### src/rtl/l2_sched_pkg.sv
// rtl/l2_sched_pkg.sv - shared defaults, lower-side FSM states and port ids for the L2 scheduler
package l2_sched_pkg;

  localparam int DEPTH_DEF  = 4;
  localparam int ADDR_W_DEF = 24;
  localparam int DATA_W_DEF = 32;

  typedef enum logic [1:0] {
    ST_IDLE   = 2'd0,
    ST_REQ    = 2'd1,
    ST_RESP   = 2'd2,
    ST_WAITLO = 2'd3
  } lo_state_e;

  typedef enum logic {
    PORT_1 = 1'b0,
    PORT_2 = 1'b1
  } port_id_e;

endpackage

### src/rtl/req_fifo.sv
// rtl/req_fifo.sv - in-order request queue with DEPTH-modulo pointers and occupancy count
module req_fifo #(
  parameter int DEPTH = 4,
  parameter int W     = 8,
  localparam int PTR_W = (DEPTH > 1) ? $clog2(DEPTH) : 1,
  localparam int CNT_W = $clog2(DEPTH + 1)
) (
  input  logic             clk,
  input  logic             rst_n,
  input  logic             push,
  input  logic [W-1:0]     push_data,
  input  logic             pop,
  output logic [W-1:0]     pop_data,
  output logic             full,
  output logic             empty,
  output logic [CNT_W-1:0] count
);

  logic [W-1:0]     mem [DEPTH];
  logic [PTR_W-1:0] wr_ptr;
  logic [PTR_W-1:0] rd_ptr;
  logic             do_push;
  logic             do_pop;

  function automatic logic [PTR_W-1:0] ptr_next(input logic [PTR_W-1:0] p);
    return (p == PTR_W'(DEPTH - 1)) ? '0 : p + 1'b1;
  endfunction

  assign full     = (count == CNT_W'(DEPTH));
  assign empty    = (count == '0);
  assign do_push  = push & ~full;
  assign do_pop   = pop & ~empty;
  assign pop_data = mem[rd_ptr];

  always_ff @(posedge clk) begin
    if (do_push) mem[wr_ptr] <= push_data;
  end

  always_ff @(posedge clk or negedge rst_n) begin
    if (!rst_n) begin
      wr_ptr <= '0;
      rd_ptr <= '0;
      count  <= '0;
    end else begin
      if (do_push) wr_ptr <= ptr_next(wr_ptr);
      if (do_pop)  rd_ptr <= ptr_next(rd_ptr);
      // simultaneous push and pop leaves occupancy unchanged
      if (do_push && !do_pop)      count <= count + 1'b1;
      else if (!do_push && do_pop) count <= count - 1'b1;
    end
  end

endmodule

### src/rtl/arbiter_l2_sched.sv
// rtl/arbiter_l2_sched.sv - two-port request arbiter feeding a 4-phase lower-level handshake
module arbiter_l2_sched
  import l2_sched_pkg::*;
#(
  parameter int DEPTH  = DEPTH_DEF,
  parameter int ADDR_W = ADDR_W_DEF,
  parameter int DATA_W = DATA_W_DEF
) (
  input  logic              clk,
  input  logic              rst_n,
  input  logic [DATA_W-1:0] data_in_1,
  input  logic [ADDR_W-1:0] addr_1,
  input  logic              rw_1,
  input  logic              ce_1,
  input  logic              pro_1,
  output logic              ACK_1,
  output logic              RDY_1,
  output logic [DATA_W-1:0] data_out_1,
  input  logic [DATA_W-1:0] data_in_2,
  input  logic [ADDR_W-1:0] addr_2,
  input  logic              rw_2,
  input  logic              ce_2,
  input  logic              pro_2,
  output logic              ACK_2,
  output logic              RDY_2,
  output logic [DATA_W-1:0] data_out_2,
  output logic [ADDR_W-1:0] addr_low,
  output logic [DATA_W-1:0] wdata_low,
  input  logic [DATA_W-1:0] rdata_low,
  output logic              rw_low,
  output logic              ce_low,
  input  logic              RDY_low,
  output logic              full
);

  localparam int ENT_W = 2 + ADDR_W + DATA_W;
  localparam int CNT_W = $clog2(DEPTH + 1);

  lo_state_e         state;
  port_id_e          rr_next;
  port_id_e          cur_id;
  logic              pick_2;
  logic              push;
  logic              pop;
  logic              q_full;
  logic              q_empty;
  logic [CNT_W-1:0]  q_count;
  logic [ENT_W-1:0]  push_data;
  logic [ENT_W-1:0]  head;
  logic              head_id;
  logic              head_rw;
  logic [ADDR_W-1:0] head_addr;
  logic [DATA_W-1:0] head_data;

  // priority hint decides a contested cycle; equal hints fall back to round-robin
  always_comb begin
    pick_2 = ce_2;
    if (ce_1 && ce_2) begin
      if (pro_1 != pro_2) pick_2 = pro_2;
      else                pick_2 = (rr_next == PORT_2);
    end
  end

  assign push      = (ce_1 | ce_2) & ~q_full & rst_n;
  assign ACK_1     = push & ~pick_2;
  assign ACK_2     = push & pick_2;
  assign push_data = pick_2 ? {PORT_2, rw_2, addr_2, data_in_2}
                            : {PORT_1, rw_1, addr_1, data_in_1};
  assign {head_id, head_rw, head_addr, head_data} = head;
  assign pop  = (state == ST_IDLE) & ~q_empty;
  assign full = (q_count == CNT_W'(DEPTH));

  req_fifo #(.DEPTH(DEPTH), .W(ENT_W)) u_req_fifo (
    .clk       (clk),
    .rst_n     (rst_n),
    .push      (push),
    .push_data (push_data),
    .pop       (pop),
    .pop_data  (head),
    .full      (q_full),
    .empty     (q_empty),
    .count     (q_count)
  );

  always_ff @(posedge clk or negedge rst_n) begin
    if (!rst_n) rr_next <= PORT_1;
    else if (push) rr_next <= pick_2 ? PORT_1 : PORT_2;
  end

  always_ff @(posedge clk or negedge rst_n) begin
    if (!rst_n) begin
      state      <= ST_IDLE;
      cur_id     <= PORT_1;
      ce_low     <= 1'b0;
      rw_low     <= 1'b1;
      addr_low   <= '0;
      wdata_low  <= '0;
      RDY_1      <= 1'b0;
      RDY_2      <= 1'b0;
      data_out_1 <= '0;
      data_out_2 <= '0;
    end else begin
      RDY_1 <= 1'b0;
      RDY_2 <= 1'b0;
      unique case (state)
        ST_IDLE: begin
          if (!q_empty) begin
            addr_low  <= head_addr;
            wdata_low <= head_data;
            rw_low    <= head_rw;
            cur_id    <= port_id_e'(head_id);
            ce_low    <= 1'b1;
            state     <= ST_REQ;
          end
        end
        ST_REQ: begin
          if (RDY_low) begin
            ce_low <= 1'b0;
            if (cur_id == PORT_1) begin
              RDY_1 <= 1'b1;
              if (rw_low) data_out_1 <= rdata_low;
            end else begin
              RDY_2 <= 1'b1;
              if (rw_low) data_out_2 <= rdata_low;
            end
            state <= ST_RESP;
          end
        end
        ST_RESP: state <= ST_WAITLO;
        ST_WAITLO: begin
          if (!RDY_low) state <= ST_IDLE;
        end
        default: state <= ST_IDLE;
      endcase
    end
  end

endmodule

### config.mk
export PLATFORM = ihp-sg13g2
export DESIGN_NAME = arbiter_l2_sched
export DESIGN_NICKNAME = d
export VERILOG_FILES = /design/src/rtl/l2_sched_pkg.sv /design/src/rtl/req_fifo.sv /design/src/rtl/arbiter_l2_sched.sv
export SDC_FILE = /design/constraint.sdc
export NUM_CORES = 1
export LEC_CHECK = 0
export CAP_MARGIN = 40
export CORE_MARGIN = 20
export CORE_UTILIZATION = 45
export DETAILED_ROUTE_END_ITERATION = 6
export DONT_BUFFER_PORTS = 1
export PLACE_DENSITY_LB_ADDON = 0.15
export SETUP_SLACK_MARGIN = 0.5
export SLEW_MARGIN = 20
export SYNTH_ARGS = -nofsm -noshare
export SYNTH_HDL_FRONTEND = slang
export SYNTH_HIERARCHICAL = 1
export SYNTH_SLANG_ARGS = --single-unit
### constraint.sdc
create_clock -name clk -period 1.9 [get_ports clk]
set_input_delay 0.19 -clock clk [delete_from_list [all_inputs] [get_ports clk]]
set_output_delay 0.19 -clock clk [all_outputs]
set_load 0.01 [all_outputs]
### ihp-sg13g2_excerpts/config.mk
# Some lines of ihp-sg13g2/config.mk
# A value set with ?= is a default, which the design's own settings replace.
export DONT_USE_CELLS += \
sg13g2_lgcp_1 \
sg13g2_sighold \
sg13g2_slgcp_1 \
sg13g2_dfrbp_2
export MIN_ROUTING_LAYER    ?= Metal2
export MAX_ROUTING_LAYER    ?= Metal5
### ihp-sg13g2_excerpts/tech.lef
# Some lines of ihp-sg13g2/lef/sg13g2_tech.lef
LAYER Metal2
  TYPE ROUTING ;
  DIRECTION VERTICAL ;
  PITCH 0.48 ;
  WIDTH 0.20 ;
END Metal2
LAYER Metal3
  TYPE ROUTING ;
  DIRECTION HORIZONTAL ;
  PITCH 0.42 ;
  WIDTH 0.20 ;
END Metal3
LAYER Metal4
  TYPE ROUTING ;
  DIRECTION VERTICAL ;
  PITCH 0.48 ;
  WIDTH 0.20 ;
END Metal4
LAYER Metal5
  TYPE ROUTING ;
  DIRECTION HORIZONTAL ;
  PITCH 0.42 ;
  WIDTH 0.20 ;
END Metal5
# Some lines of ihp-sg13g2/lef/sg13g2_stdcell.lef
SITE CoreSite
  CLASS CORE ;
  SIZE 0.48 BY 3.78 ;
END CoreSite
### ihp-sg13g2_excerpts/setRC.tcl
# Some lines of ihp-sg13g2/setRC.tcl
# kohm/um and pF/um, for estimates until the routed wires are extracted.
set_layer_rc -layer Metal2 -resistance 2.53519E-03 -capacitance 1.69121E-04
set_layer_rc -layer Metal3 -resistance 1.54329E-03 -capacitance 1.82832E-04
set_layer_rc -layer Metal4 -resistance 6.31424E-04 -capacitance 1.66454E-04
set_layer_rc -layer Metal5 -resistance 6.84051E-04 -capacitance 8.57431E-05
set_wire_rc -signal -resistance 2.07259E-03 -capacitance 1.73072E-04
set_wire_rc -clock -resistance 2.48603E-03 -capacitance 1.44812E-04
### ihp-sg13g2_excerpts/cells.lib
/* An excerpt, not the whole library; the values are those that the flow read. Cells: for some kinds
   of gate, the type with the most total area after synthesis (run 1). It also covers part of the
   worst setup path after layout (run 1). Some of that path's arcs have their delay table, with only
   the index points near the path's slews and loads. Where several tables fit an arc's edges, the
   slowest sets its delay; tables that set no delay on this path are left out. Everything else is
   left out. */
/* ihp-sg13g2/lib/sg13g2_stdcell_typ_1p20V_25C.lib */
library (sg13g2_stdcell_typ_1p20V_25C) {
  delay_model : table_lookup;
  capacitive_load_unit (1,pf);
  leakage_power_unit : "1pW";
  time_unit : "1ns";
  voltage_unit : "1V";
  input_threshold_pct_fall : 50;
  input_threshold_pct_rise : 50;
  nom_temperature : 25;
  nom_voltage : 1.2;
  output_threshold_pct_fall : 50;
  output_threshold_pct_rise : 50;
  slew_lower_threshold_pct_fall : 20;
  slew_lower_threshold_pct_rise : 20;
  slew_upper_threshold_pct_fall : 80;
  slew_upper_threshold_pct_rise : 80;
  operating_conditions (sg13g2_stdcell_typ_1p20V_25C) {
    process : 1;
    temperature : 25;
    voltage : 1.2;
  }
  lu_table_template (TIMING_DELAY_7x7ds1) {
    variable_1 : input_net_transition;
    variable_2 : total_output_net_capacitance;
  }
  cell (sg13g2_a21oi_1) {
    area : 9.072;
    cell_leakage_power : 114.477;
    pin (Y) {
      direction : "output";
      function : "!((A1*A2)+B1)";
      max_capacitance : 0.3;
    }
    pin (A1) {
      direction : "input";
      capacitance : 0.00301392;
      rise_capacitance : 0.00298592;
      fall_capacitance : 0.00304192;
    }
    pin (A2) {
      direction : "input";
      capacitance : 0.00304949;
      rise_capacitance : 0.00309582;
      fall_capacitance : 0.00300316;
    }
    pin (B1) {
      direction : "input";
      capacitance : 0.00287829;
      rise_capacitance : 0.0029488;
      fall_capacitance : 0.00280779;
    }
  }
  cell (sg13g2_buf_8) {
    area : 23.5872;
    cell_leakage_power : 692.69;
    pin (X) {
      direction : "output";
      function : "A";
      max_capacitance : 2.4;
      timing () {
        related_pin : "A";
        timing_sense : positive_unate;
        timing_type : combinational;
        cell_rise (TIMING_DELAY_7x7ds1) {
          index_1 ("0.0966, 0.174");
          index_2 ("0.001, 0.1872");
          values ( \
            "0.0936785, 0.167695", \
            "0.118276, 0.194256" \
          );
        }
      }
    }
    pin (A) {
      direction : "input";
      capacitance : 0.00856578;
      rise_capacitance : 0.00870885;
      fall_capacitance : 0.00842272;
    }
  }
  cell (sg13g2_dfrbpq_1) {
    area : 48.9888;
    cell_leakage_power : 510.516;
    pin (Q) {
      direction : "output";
      function : "IQ";
      max_capacitance : 0.3;
    }
    pin (CLK) {
      direction : "input";
      capacitance : 0.00276968;
      rise_capacitance : 0.00296935;
      fall_capacitance : 0.00253673;
    }
    pin (D) {
      direction : "input";
      capacitance : 0.00141962;
      rise_capacitance : 0.00140953;
      fall_capacitance : 0.00142972;
    }
    pin (RESET_B) {
      direction : "input";
      capacitance : 0.00508666;
      rise_capacitance : 0.00509659;
      fall_capacitance : 0.00507838;
    }
    ff (IQ,IQN) {
      clear : "RESET_B'";
      clocked_on : "CLK";
      next_state : "D";
    }
  }
  cell (sg13g2_mux2_1) {
    area : 18.144;
    cell_leakage_power : 246.339;
    pin (X) {
      direction : "output";
      function : "(!S*A0)+(S*A1)";
      max_capacitance : 0.3;
      timing () {
        related_pin : "S";
        timing_sense : negative_unate;
        timing_type : combinational;
        when : "(A0 * !A1)";
        cell_fall (TIMING_DELAY_7x7ds1) {
          index_1 ("0.0186, 0.0966, 0.174");
          index_2 ("0.001, 0.0234");
          values ( \
            "0.138607, 0.204684", \
            "0.171992, 0.237997", \
            "0.193266, 0.259153" \
          );
        }
      }
    }
    pin (A0) {
      direction : "input";
      capacitance : 0.00278055;
      rise_capacitance : 0.00282301;
      fall_capacitance : 0.00273808;
    }
    pin (A1) {
      direction : "input";
      capacitance : 0.00288461;
      rise_capacitance : 0.0029269;
      fall_capacitance : 0.00284232;
    }
    pin (S) {
      direction : "input";
      capacitance : 0.00505031;
      rise_capacitance : 0.00509659;
      fall_capacitance : 0.00500403;
    }
  }
  cell (sg13g2_nand2_2) {
    area : 10.8864;
    pin (Y) {
      direction : "output";
      function : "!(A*B)";
      max_capacitance : 0.6;
      timing () {
        related_pin : "A";
        timing_sense : negative_unate;
        timing_type : combinational;
        cell_fall (TIMING_DELAY_7x7ds1) {
          index_1 ("0.0186, 0.0966, 0.174");
          index_2 ("0.001, 0.0468, 0.078");
          values ( \
            "0.027759, 0.128487, 0.194985", \
            "0.0486642, 0.169885, 0.237191", \
            "0.0604594, 0.205843, 0.277278" \
          );
        }
      }
    }
    pin (A) {
      direction : "input";
      capacitance : 0.00559162;
      rise_capacitance : 0.00568422;
      fall_capacitance : 0.00549903;
    }
    pin (B) {
      direction : "input";
      capacitance : 0.00571313;
      rise_capacitance : 0.00595231;
      fall_capacitance : 0.00547395;
    }
  }
  cell (sg13g2_nor3_2) {
    area : 16.3296;
    pin (Y) {
      direction : "output";
      function : "!(A+B+C)";
      max_capacitance : 0.6;
      timing () {
        related_pin : "B";
        timing_sense : negative_unate;
        timing_type : combinational;
        cell_rise (TIMING_DELAY_7x7ds1) {
          index_1 ("0.0186, 0.0966");
          index_2 ("0.001, 0.0468, 0.078");
          values ( \
            "0.0646975, 0.269395, 0.406645", \
            "0.0892436, 0.298488, 0.43628" \
          );
        }
      }
    }
    pin (A) {
      direction : "input";
      capacitance : 0.00575969;
      rise_capacitance : 0.00569391;
      fall_capacitance : 0.00582547;
    }
    pin (B) {
      direction : "input";
      capacitance : 0.0057518;
      rise_capacitance : 0.00575015;
      fall_capacitance : 0.00575344;
    }
    pin (C) {
      direction : "input";
      capacitance : 0.00557185;
      rise_capacitance : 0.00574315;
      fall_capacitance : 0.00540054;
    }
  }
}
# After elaboration in Yosys (flattened, before gate mapping)

Memory sizes are Yosys's and may differ from the RTL's. A register that Yosys moved wholly into a read port is not among the register bits.
Index checks and enable logic that the tools add are counted.

Register bits after elaboration: 77
Bits in writable memories: 232
Output and inout bits: 127
Word-level logic and storage cells: 75
Memories: 1

Add/subtract/negate cells: 4
Eq/ne operators: 10
Multiplexer cells: 23
Bitwise operators: 12
Reduce and logical (&&, ||, !) cells: 15

Memories:

| memory         | words | bits a word | rd ports | clocked after memory_dff | write ports | RTL line       | source |
|---|---|---|---|---|---|---|---|
| u_req_fifo.mem | 4     | 58          | 1        | 1                        | 1           | req_fifo.sv:19 | `logic [W-1:0] mem [DEPTH];` |

Operators by type and width:

| cell                                                                | number |
|---|---|
| 58-bit two-way mux                                                  | 1 |
| 1-bit two-way mux                                                   | 13 |
| 2-bit two-way mux                                                   | 5 |
| 2-bit == test (second input constant)                               | 4 |
| 2-bit case mux with 4 select lines                                  | 1 |
| 4-bit AND reduction                                                 | 2 |
| 1-bit AND                                                           | 7 |
| 3-bit two-way mux                                                   | 2 |
| 2-bit inequality test (second input constant)                       | 3 |
| 3-bit AND reduction                                                 | 2 |
| 2-bit by 1-bit adder with 2-bit output (second input constant)      | 2 |
| 1-bit inverter                                                      | 4 |
| 2-bit nonzero test                                                  | 2 |
| 3-bit by 1-bit adder with 3-bit output (second input constant)      | 1 |
| 3-bit == test (second input constant)                               | 1 |
| 1-bit logical AND                                                   | 3 |
| 1-bit zero test                                                     | 3 |
| 3-bit zero test                                                     | 1 |
| 3-bit by 1-bit subtractor with 3-bit output (second input constant) | 1 |
| 2-bit by 1-bit == test with 1-bit output (second input constant)    | 1 |
| 2-bit zero test                                                     | 1 |
| 1-bit case mux with 2 select lines                                  | 1 |
| 2-bit AND reduction                                                 | 1 |
| 1-bit inequality test                                               | 1 |
| 1-bit bitwise OR                                                    | 1 |

# Longest topological paths before layout

Gate-level depths: netlist (run 1).

Word-level depth: 9
Depth in mapped cells: 14

# By module

The synthesis (run 1) kept the hierarchy.

Modules (own cells, without submodules):

| module           | times used | cells each | area each (µm²) | sequential area each (µm²) |
|---|---|---|---|---|
| req_fifo         | 1          | 616        | 19619.1         | 11708.3 |
| arbiter_l2_sched | 1          | 372        | 10363.9         | 6270.6 |

# Worst setup path after synthesis (run 1)

OpenSTA, ideal clock, no wires.

Path kind: flip-flop to flip-flop
Start point: register u_req_fifo.count[0]
End point: memory u_req_fifo/mem[1][37] in the netlist's numbering
Library setup time: 0.122 ns
Arrival: 1.571 ns
Data required time: 1.778 ns
Path slack: 0.207 ns
Stages on the path, launching flop included: 15
Path buffers: 6
Cells stage by stage: dfrbpq_1 -> buf_16 -> nor2_2 -> and2_1 -> buf_4 -> nand2b_1 -> nor2_1 -> buf_8 -> nand2_1 -> a21oi_2 -> nor2b_1 -> buf_8 -> buf_16 -> buf_16 -> mux2_1

Cells in the longest elaborated chain, start to end: 7

RTL lines:

| item                                    | RTL line               | source |
|---|---|---|
| start, declared                         | req_fifo.sv:16         | `output logic [CNT_W-1:0] count` |
| start signal, assigned                  | req_fifo.sv:48         | `if (do_push && !do_pop) count <= count + 1'b1;` |
| start signal, assigned                  | req_fifo.sv:49         | `else if (!do_push && do_pop) count <= count - 1'b1;` |
| 3-bit == test                           | req_fifo.sv:29         | `assign full = (count == CNT_W'(DEPTH));` |
| via q_full                              | arbiter_l2_sched.sv:45 | `logic q_full;` |
| 1-bit inverter                          | arbiter_l2_sched.sv:64 | `assign push = (ce_1 \| ce_2) & ~q_full & rst_n;` |
| 1-bit AND (2 in series)                 | arbiter_l2_sched.sv:64 |  |
| via push                                | arbiter_l2_sched.sv:43 | `logic push;` |
| 1-bit AND                               | req_fifo.sv:31         | `assign do_push = push & ~full;` |
| 1-bit two-way mux                       | req_fifo.sv:36         | `if (do_push) mem[wr_ptr] <= push_data;` |
| 1-bit two-way mux (not written as such) | req_fifo.sv:36         |  |
| end, declared                           | req_fifo.sv:19         |  |

The timed path passes the listed nets, and every way through them passes these cells.

# Final worst setup path (run 1)

Start point: register u_req_fifo.count[0]
End point: memory u_req_fifo/mem[2][36] in the netlist's numbering

The elaborated chain is that of the path after synthesis.

# Use of the excerpt's cells after synthesis (run 1)

Cells by type:

| cell             | number | area (µm²) |
|---|---|---|
| dfrbpq_1         | 367    | 17978.9 |
| mux2_1           | 402    | 7293.9 |
| buf_8            | 36     | 849.1 |
| a21oi_1          | 8      | 72.6 |
| nor3_2           | 1      | 16.3 |
| other types (25) | 174    | 3772.1 |
| total            | 988    | 29983.0 |

# Cell delays on the worst setup path of the routed design (run 1)

Extracted parasitics: loads include the wires, and delays are computed at the effective capacitance, not at the whole load.

Path kind: flip-flop to flip-flop
Launch clock arrival: 0.3286 ns

Arc by arc:

| cell     | timing arc | edges      | input wire delay (ns) | input transition (ns) | fanout | load capacitance (pF) | cell delay (ns) | arrival at the output (ns) |
|---|---|---|---|---|---|---|---|---|
| dfrbpq_2 | CLK->Q     | rise->rise | 0.0000                | 0.0271                | 2      | 0.0104                | 0.1862          | 0.5148 |
| nor2_2   | B->Y       | rise->fall | 0.0001                | 0.0353                | 2      | 0.0062                | 0.0313          | 0.5462 |
| and2_2   | A->X       | fall->fall | 0.0000                | 0.0255                | 2      | 0.0084                | 0.0834          | 0.6297 |
| nand2b_1 | A_N->Y     | fall->fall | 0.0001                | 0.0285                | 2      | 0.0099                | 0.1049          | 0.7347 |
| nor2_2   | A->Y       | fall->rise | 0.0001                | 0.0748                | 4      | 0.0224                | 0.1247          | 0.8596 |
| buf_1    | A->X       | rise->rise | 0.0003                | 0.1153                | 1      | 0.0067                | 0.1050          | 0.9648 |
| nand2_2  | A->Y       | rise->fall | 0.0001                | 0.0394                | 1      | 0.0065                | 0.0460          | 1.0109 |
| nor3_2   | B->Y       | fall->rise | 0.0000                | 0.0441                | 2      | 0.0216                | 0.1651          | 1.1760 |
| buf_8    | A->X       | rise->rise | 0.0002                | 0.1670                | 8      | 0.0781                | 0.1468          | 1.3231 |
| buf_4    | A->X       | rise->rise | 0.0012                | 0.0551                | 5      | 0.0411                | 0.1229          | 1.4472 |
| mux2_1   | S->X       | rise->fall | 0.0010                | 0.0565                | 1      | 0.0030                | 0.1609          | 1.6091 |

Arrival: 1.6091 ns
Data required time: 2.1002 ns
Path slack: 0.4911 ns

==> results of run 1 <==
[critical path, stage by stage, from the launching register on]
cell,delay (ns)
dfrbpq_2,0.19
nor2_2,0.03
and2_2,0.08
nand2b_1,0.10
nor2_2,0.12
buf_1,0.10
nand2_2,0.05
nor3_2,0.17
buf_8,0.15
buf_4,0.12
mux2_1,0.16
[layer usage]
layer,share of wire,global-route usage
Metal5,0,0
Metal4,0.0022,0
Metal2,0.52,0.174
Metal3,0.48,0.131
[worst min-delay path by stage]
stage                             startpoint                         end  depth (start not counted)
after CTS                              rst_n  data_out_2[10]$_DFFE_PN0P_                          0
after floorplan           cur_id$_DFFE_PN0P_             RDY_1$_DFF_PN0_                          1
after global routing                   rst_n   data_out_2[7]$_DFFE_PN0P_                          0
final                                  rst_n   data_out_2[7]$_DFFE_PN0P_                          0
after detailed placement  cur_id$_DFFE_PN0P_             RDY_1$_DFF_PN0_                          1
after global placement    cur_id$_DFFE_PN0P_             RDY_1$_DFF_PN0_                          1
[power by group]
group	switching [W]	internal, W
clock network	0.00218	0.00400
registers	0.00178	0.0158
logic	0.00237	0.00505
total	0.00633	0.0248
[sequential cells by signal (all words and copies together), names as in the netlist]
register	cells
data_out_1	32
u_req_fifo/mem	232
wdata_low	32
rw_low	1
ce_low	1
u_req_fifo/count	3
u_req_fifo/rd_ptr	2
cur_id	1
rr_next	1
state	2
addr_low	24
data_out_2	32
RDY_1	1
u_req_fifo/wr_ptr	2
RDY_2	1
[cells by family (layout without fill, tap and decap cells)]
family	Yosys count	after routing	synth area share
compound gates	17	17	0.00533
xor+xnor	5	5	0.00242
buf+inv	79	251	0.0539
flops	367	367	0.600
mux	468	468	0.322
other cells	1	232	0.000242
simple gates	51	51	0.0162
[Yosys cell counts, types with 2 or more instances]
cell type	count	area share
mux2_2	8	0.0053
xnor2_1	2	0.00097
nand4_1	2	0.00073
inv_1	8	0.0015
nand2_1	8	0.0019
xor2_1	3	0.0015
and4_1	2	0.00097
nor3_1	6	0.0018
buf_2	8	0.0024
buf_4	10	0.0048
mux4_1	58	0.074
nand3_1	2	0.00061
a21oi_1	8	0.0024
dfrbpq_1	367	0.60
buf_8	36	0.028
o21ai_1	8	0.0024
and2_1	4	0.0012
nor2_2	2	0.00073
buf_1	7	0.0017
buf_16	10	0.015
nor2b_1	3	0.00091
nand2b_1	8	0.0024
nor2_1	8	0.0019
nand3b_1	3	0.0013
mux2_1	402	0.24
[timing repair]
action / CTS / global route
pin swaps: 8 / 5
gates resized for setup: 76 / 78
setup endpoints to repair: 268 / 246
hold endpoints to repair: 68 / 7
setup buffers: 8 / 25
hold buffers: 36 / 1
[through the flow]
| stage | total power [W] | utilization |
|---|---|---|
| final | 0.0311 | 0.549 |
| after global routing | 0.0325 | 0.549 |
| after CTS | 0.0310 | 0.533 |
| after detailed placement | 0.0244 | 0.478 |
| after global placement | 0.0244 | 0.478 |
| after floorplan | 0.0231 | - |
[layout make-up]
class	count	area, um2
repair buffers	185	3270
multi-input cells	541	10400
flip-flops and latches	367	18000
tie cells	232	1680
clock inverters	1	5.44
fillers	3132	29500
clock buffers	57	2390
inverters	8	45.4
==> impl_metrics.json, run 1 <==
{
  "clk_latency_ns": 0.33,
  "period_share": 0.742,
  "grt_pass1_wl_um": 76800,
  "grt_overflow": 0,
  "wl_metal4_um": 114,
  "num_io_pins": 280,
  "tns_ns": 0,
  "drv_fanout": 0,
  "ant_nets": 0,
  "hold_path_class": "in2async",
  "r2r_setup_slack_ns": 0.49,
  "nWellTaps": 0,
  "pre_cts_ws_ns": 0.315,
  "finish.cell_count_without_fillers": 1391,
  "coreArea_um2": 65300,
  "required_ns": 2.10,
  "num-nets-final": 1543,
  "critical_path.startpoint": "u_req_fifo/count[0]$_DFFE_PN0P_",
  "cp-end-kind": "flip-flop",
  "status": "finished with violations",
  "dieHeight_um": 298,
  "finClkSkew_ns": 0.0141,
  "fin_crit_ns": 1.41,
  "routed_wl_um": 51700,
  "design_area_um2": 35800,
  "slew_violations": 0,
  "path_clk_slew_ns": 0.03,
  "ys.flop_type": "dfrbpq_1",
  "ys_warn_count": 4,
  "whs_ns": -0.0121,
  "ys_seq_area_frac": 0.600,
  "syn-cell-area_um2": 30000,
  "fp.dieW_um": 298,
  "drt_iter0_drc": 218,
  "violations": "hold timing",
  "rows": 67,
  "root_buffer": "buf_8",
  "hold_violations": 5,
  "dpl_cell_area_um2": 31200,
  "areaGrowthSynthToFinish_pct": 19.5,
  "worstSetupEndpoint": "u_req_fifo/mem[2][36]$_DFFE_PP_",
  "critPathArrivalTime_ns": 1.61,
  "htree_levels": 3,
  "fmaxAchievable_mhz": 710,
  "grtUsageTotal": 0.0753,
  "cp-start-kind": "flip-flop",
  "initial_core_util": 0.459,
  "antenna_cells": 0,
  "pwr_density_cell_nw_per_um2": 869,
  "crit_type": "reg2reg",
  "worst_slack_ns": 0.491,
  "setup_violations": 0,
  "cts_sinks": 367,
  "critPathMaxFanout": 8,
  "dpl.cell_count": 1263,
  "dieArea_um2": 88900,
  "yosysUniqueCellTypes": 30,
  "wire_per_inst_um": 37.2,
  "maxCapViolations": 0,
  "numCtsBuffers": 55,
  "netlist_instances": 988,
  "gp_congestion": 0.566,
  "p_leak_nw": 2170,
  "rsz0062_at_grt": "true",
  "drc": 0,
  "rr_endpoint": "u_req_fifo/mem[2][36]$_DFFE_PP_",
  "most-common-layout-cells": "mux2_1 (392), dfrbpq_1 (365), tiehi (232)",
  "peakVddDrop_uv": 7470,
  "cts_buffer_depth": 3,
  "drive_above_1_share": 0.124,
  "dr_wl_metal3_um": 24800,
  "r2r-start": "u_req_fifo/count[0]$_DFFE_PN0P_",
  "avgViaCountPerCell": 6.03,
  "worstMarginPinSlew_ns": 0.337,
  "final_common_cell": "mux2_1",
  "slew-limit-headroom": 0.866,
  "hpwl_um": 37900,
  "drtPass1Iterations": 4,
  "antenna_found_initial": 0,
  "syn_avg_cell_area_um2": 30.3,
  "cts_tree": "done",
  "ff2ff_path_depth": 10,
  "metal2_length_um": 26700,
  "port_buffers": 0,
  "first_global_vias": 9730,
  "ys_ff_latch": 367,
  "num_vias": 8386,
  "grt_start_max_net_pins": 137
}
(Power assumes the default switching activity.)
==> inputs of run 2 (changes only) <==
==> constraint.sdc (replaced) <==
create_clock -name clk -period 1.22 [get_ports clk]
set_input_delay 0.122 -clock clk [delete_from_list [all_inputs] [get_ports clk]]
set_output_delay 0.122 -clock clk [all_outputs]
set_load 0.01 [all_outputs]
==> run 2 against run 1 <==
Compared with the run above: clock power up 56%; sequential share of layout area is 3.1 points lower; highest routed layer unchanged; the run ends with hold timing, setup timing unresolved; wire length up 5.0%.
==> impl_metrics.json, run 2 (synthesis gave the netlist of run 1 again) <==
{
  "largest_register": "u_req_fifo/mem",
  "setup_violations": 290,
  "dpl.cell_count": 1283,
  "utilization": 0.591,
  "clk_latency_ns": 0.34,
  "avgViaCountPerCell": 5.99,
  "worst_slack_ns": -0.305,
  "cts_sinks": 367,
  "areaGrowthSynthToFinish_pct": 28.6,
  "cp-start-kind": "flip-flop",
  "period_share": 1.25,
  "critPathArrivalTime_ns": 1.74,
  "finClkSkew_ns": 0.0196,
  "coreArea_um2": 65300,
  "path_clk_slew_ns": 0.03,
  "crit_type": "reg2reg",
  "first_global_vias": 9775,
  "drtPass1Iterations": 4,
  "grt_start_max_net_pins": 137,
  "grt_overflow": 0,
  "ff2ff_path_depth": 19,
  "routed_wl_um": 54300,
  "cts_buffer_depth": 3,
  "pwr_density_cell_nw_per_um2": 1330,
  "num-nets-final": 1600,
  "num_vias": 8674,
  "metal2_length_um": 29200,
  "gp_congestion": 0.572,
  "finish.cell_count_without_fillers": 1448,
  "tns_ns": -35.98,
  "nWellTaps": 0,
  "whs_ns": -0.0906,
  "dieArea_um2": 88900,
  "pre_cts_ws_ns": -0.314,
  "antenna_found_initial": 0,
  "worstMarginPinSlew_ns": 0.244,
  "rr_endpoint": "rr_next$_DFFE_PN0P_",
  "final_common_cell": "mux2_1",
  "drv_fanout": 0,
  "numCtsBuffers": 55,
  "root_buffer": "buf_8",
  "slew_violations": 0,
  "critPathMaxFanout": 3,
  "rows": 67,
  "fin_crit_ns": 1.52,
  "maxCapViolations": 0,
  "initial_core_util": 0.459,
  "htree_levels": 3,
  "slew-limit-headroom": 0.903,
  "r2r_setup_slack_ns": -0.30,
  "drt_iter0_drc": 339,
  "peakVddDrop_uv": 19300,
  "antenna_cells": 0,
  "dieHeight_um": 298,
  "rsz0062_at_grt": "true",
  "dr_wl_metal3_um": 24900,
  "hold_violations": 134,
  "fp.dieW_um": 298,
  "grt_pass1_wl_um": 78800,
  "r2r-start": "rr_next$_DFFE_PN0P_",
  "most-common-layout-cells": "mux2_1 (370), dfrbpq_1 (255), tiehi (232)",
  "cts_tree": "done",
  "largest_register_ffs": 232,
  "fmaxAchievable_mhz": 656,
  "drc": 0,
  "port_buffers": 0,
  "ant_nets": 0,
  "drive_above_1_share": 0.264,
  "wl_metal4_um": 238,
  "violations": "hold timing, setup timing",
  "wire_per_inst_um": 37.5,
  "hold_path_class": "in2async",
  "cp-end-kind": "flip-flop",
  "topRoutingLayerUsed": "Metal4",
  "num_io_pins": 280,
  "hpwl_um": 38500,
  "p_leak_nw": 2080,
  "required_ns": 1.44,
  "grtUsageTotal": 0.0776,
  "status": "finished with violations"
}
[run 2: power by group]
group          total (W)  switching, W  internal [W]
Combinational     0.0138       0.00416       0.00969
Sequential        0.0276       0.00278        0.0249
Clock            0.00966       0.00343       0.00623
Total             0.0512        0.0104        0.0408
[run 2: repair_timing]
action,4_1_cts,5_1_grt
gates resized for setup,167,188
endpoints found under the hold margin,125,51
setup buffers,46,22
endpoints found under the setup margin,383,476
hold buffers,37,2
cloned,0,0
pin swaps,12,11
[run 2: worst max-delay path by stage]
stage                                          startpoint                         endpoint  slack [ns]  cells after the start
after detailed placement                            rst_n  u_req_fifo/mem[2][50]$_DFFE_PP_       -0.31                      7
after global placement    u_req_fifo/count[1]$_DFFE_PN0P_  u_req_fifo/count[1]$_DFFE_PN0P_       -0.32                      9
after global routing                  rr_next$_DFFE_PN0P_              rr_next$_DFFE_PN0P_       -0.43                     19
after CTS                             rr_next$_DFFE_PN0P_   u_req_fifo/mem[2][8]$_DFFE_PP_       -0.25                     12
after floorplan           u_req_fifo/count[0]$_DFFE_PN0P_  u_req_fifo/mem[1][37]$_DFFE_PP_       -0.33                     14
final                                 rr_next$_DFFE_PN0P_              rr_next$_DFFE_PN0P_       -0.30                     19
[run 2: layer usage]
metal,vias to the layer above,global-route usage
Metal1,4684,-
Metal2,3950,0.187
Metal3,40,0.129
Metal4,0,0
Metal5,-,0
[run 2: worst max-delay path: stages (launching register included)]
cell	delay, ns
dfrbpq_2	0.20
nor2_2	0.06
buf_1	0.07
buf_1	0.07
buf_1	0.07
buf_1	0.07
buf_1	0.06
buf_1	0.06
buf_1	0.07
buf_1	0.07
buf_1	0.06
buf_1	0.06
buf_1	0.07
buf_1	0.07
buf_1	0.06
buf_1	0.06
buf_1	0.06
buf_1	0.06
nand3_1	0.06
nand4_1	0.05
[run 2: area by class of cell]
cell class,instances,area [um2]
repair buffers,242,5720
flip-flops and latches,367,18200
inverters,8,54.4
multi-input cells,541,10500
fillers,2961,26700
tie cells,232,1680
clock inverters,1,5.44
clock buffers,57,2390
[run 2: through the flow]
step	cell area, um2	total power [W]	hold WS, ns
global route	38600	0.0532	-0.107
detailed placement	32300	0.0390	0.229
global placement	32300	0.0388	0.242
CTS	37300	0.0502	-0.0762
floorplan	32200	0.0363	0.219
finish	38600	0.0512	-0.0906
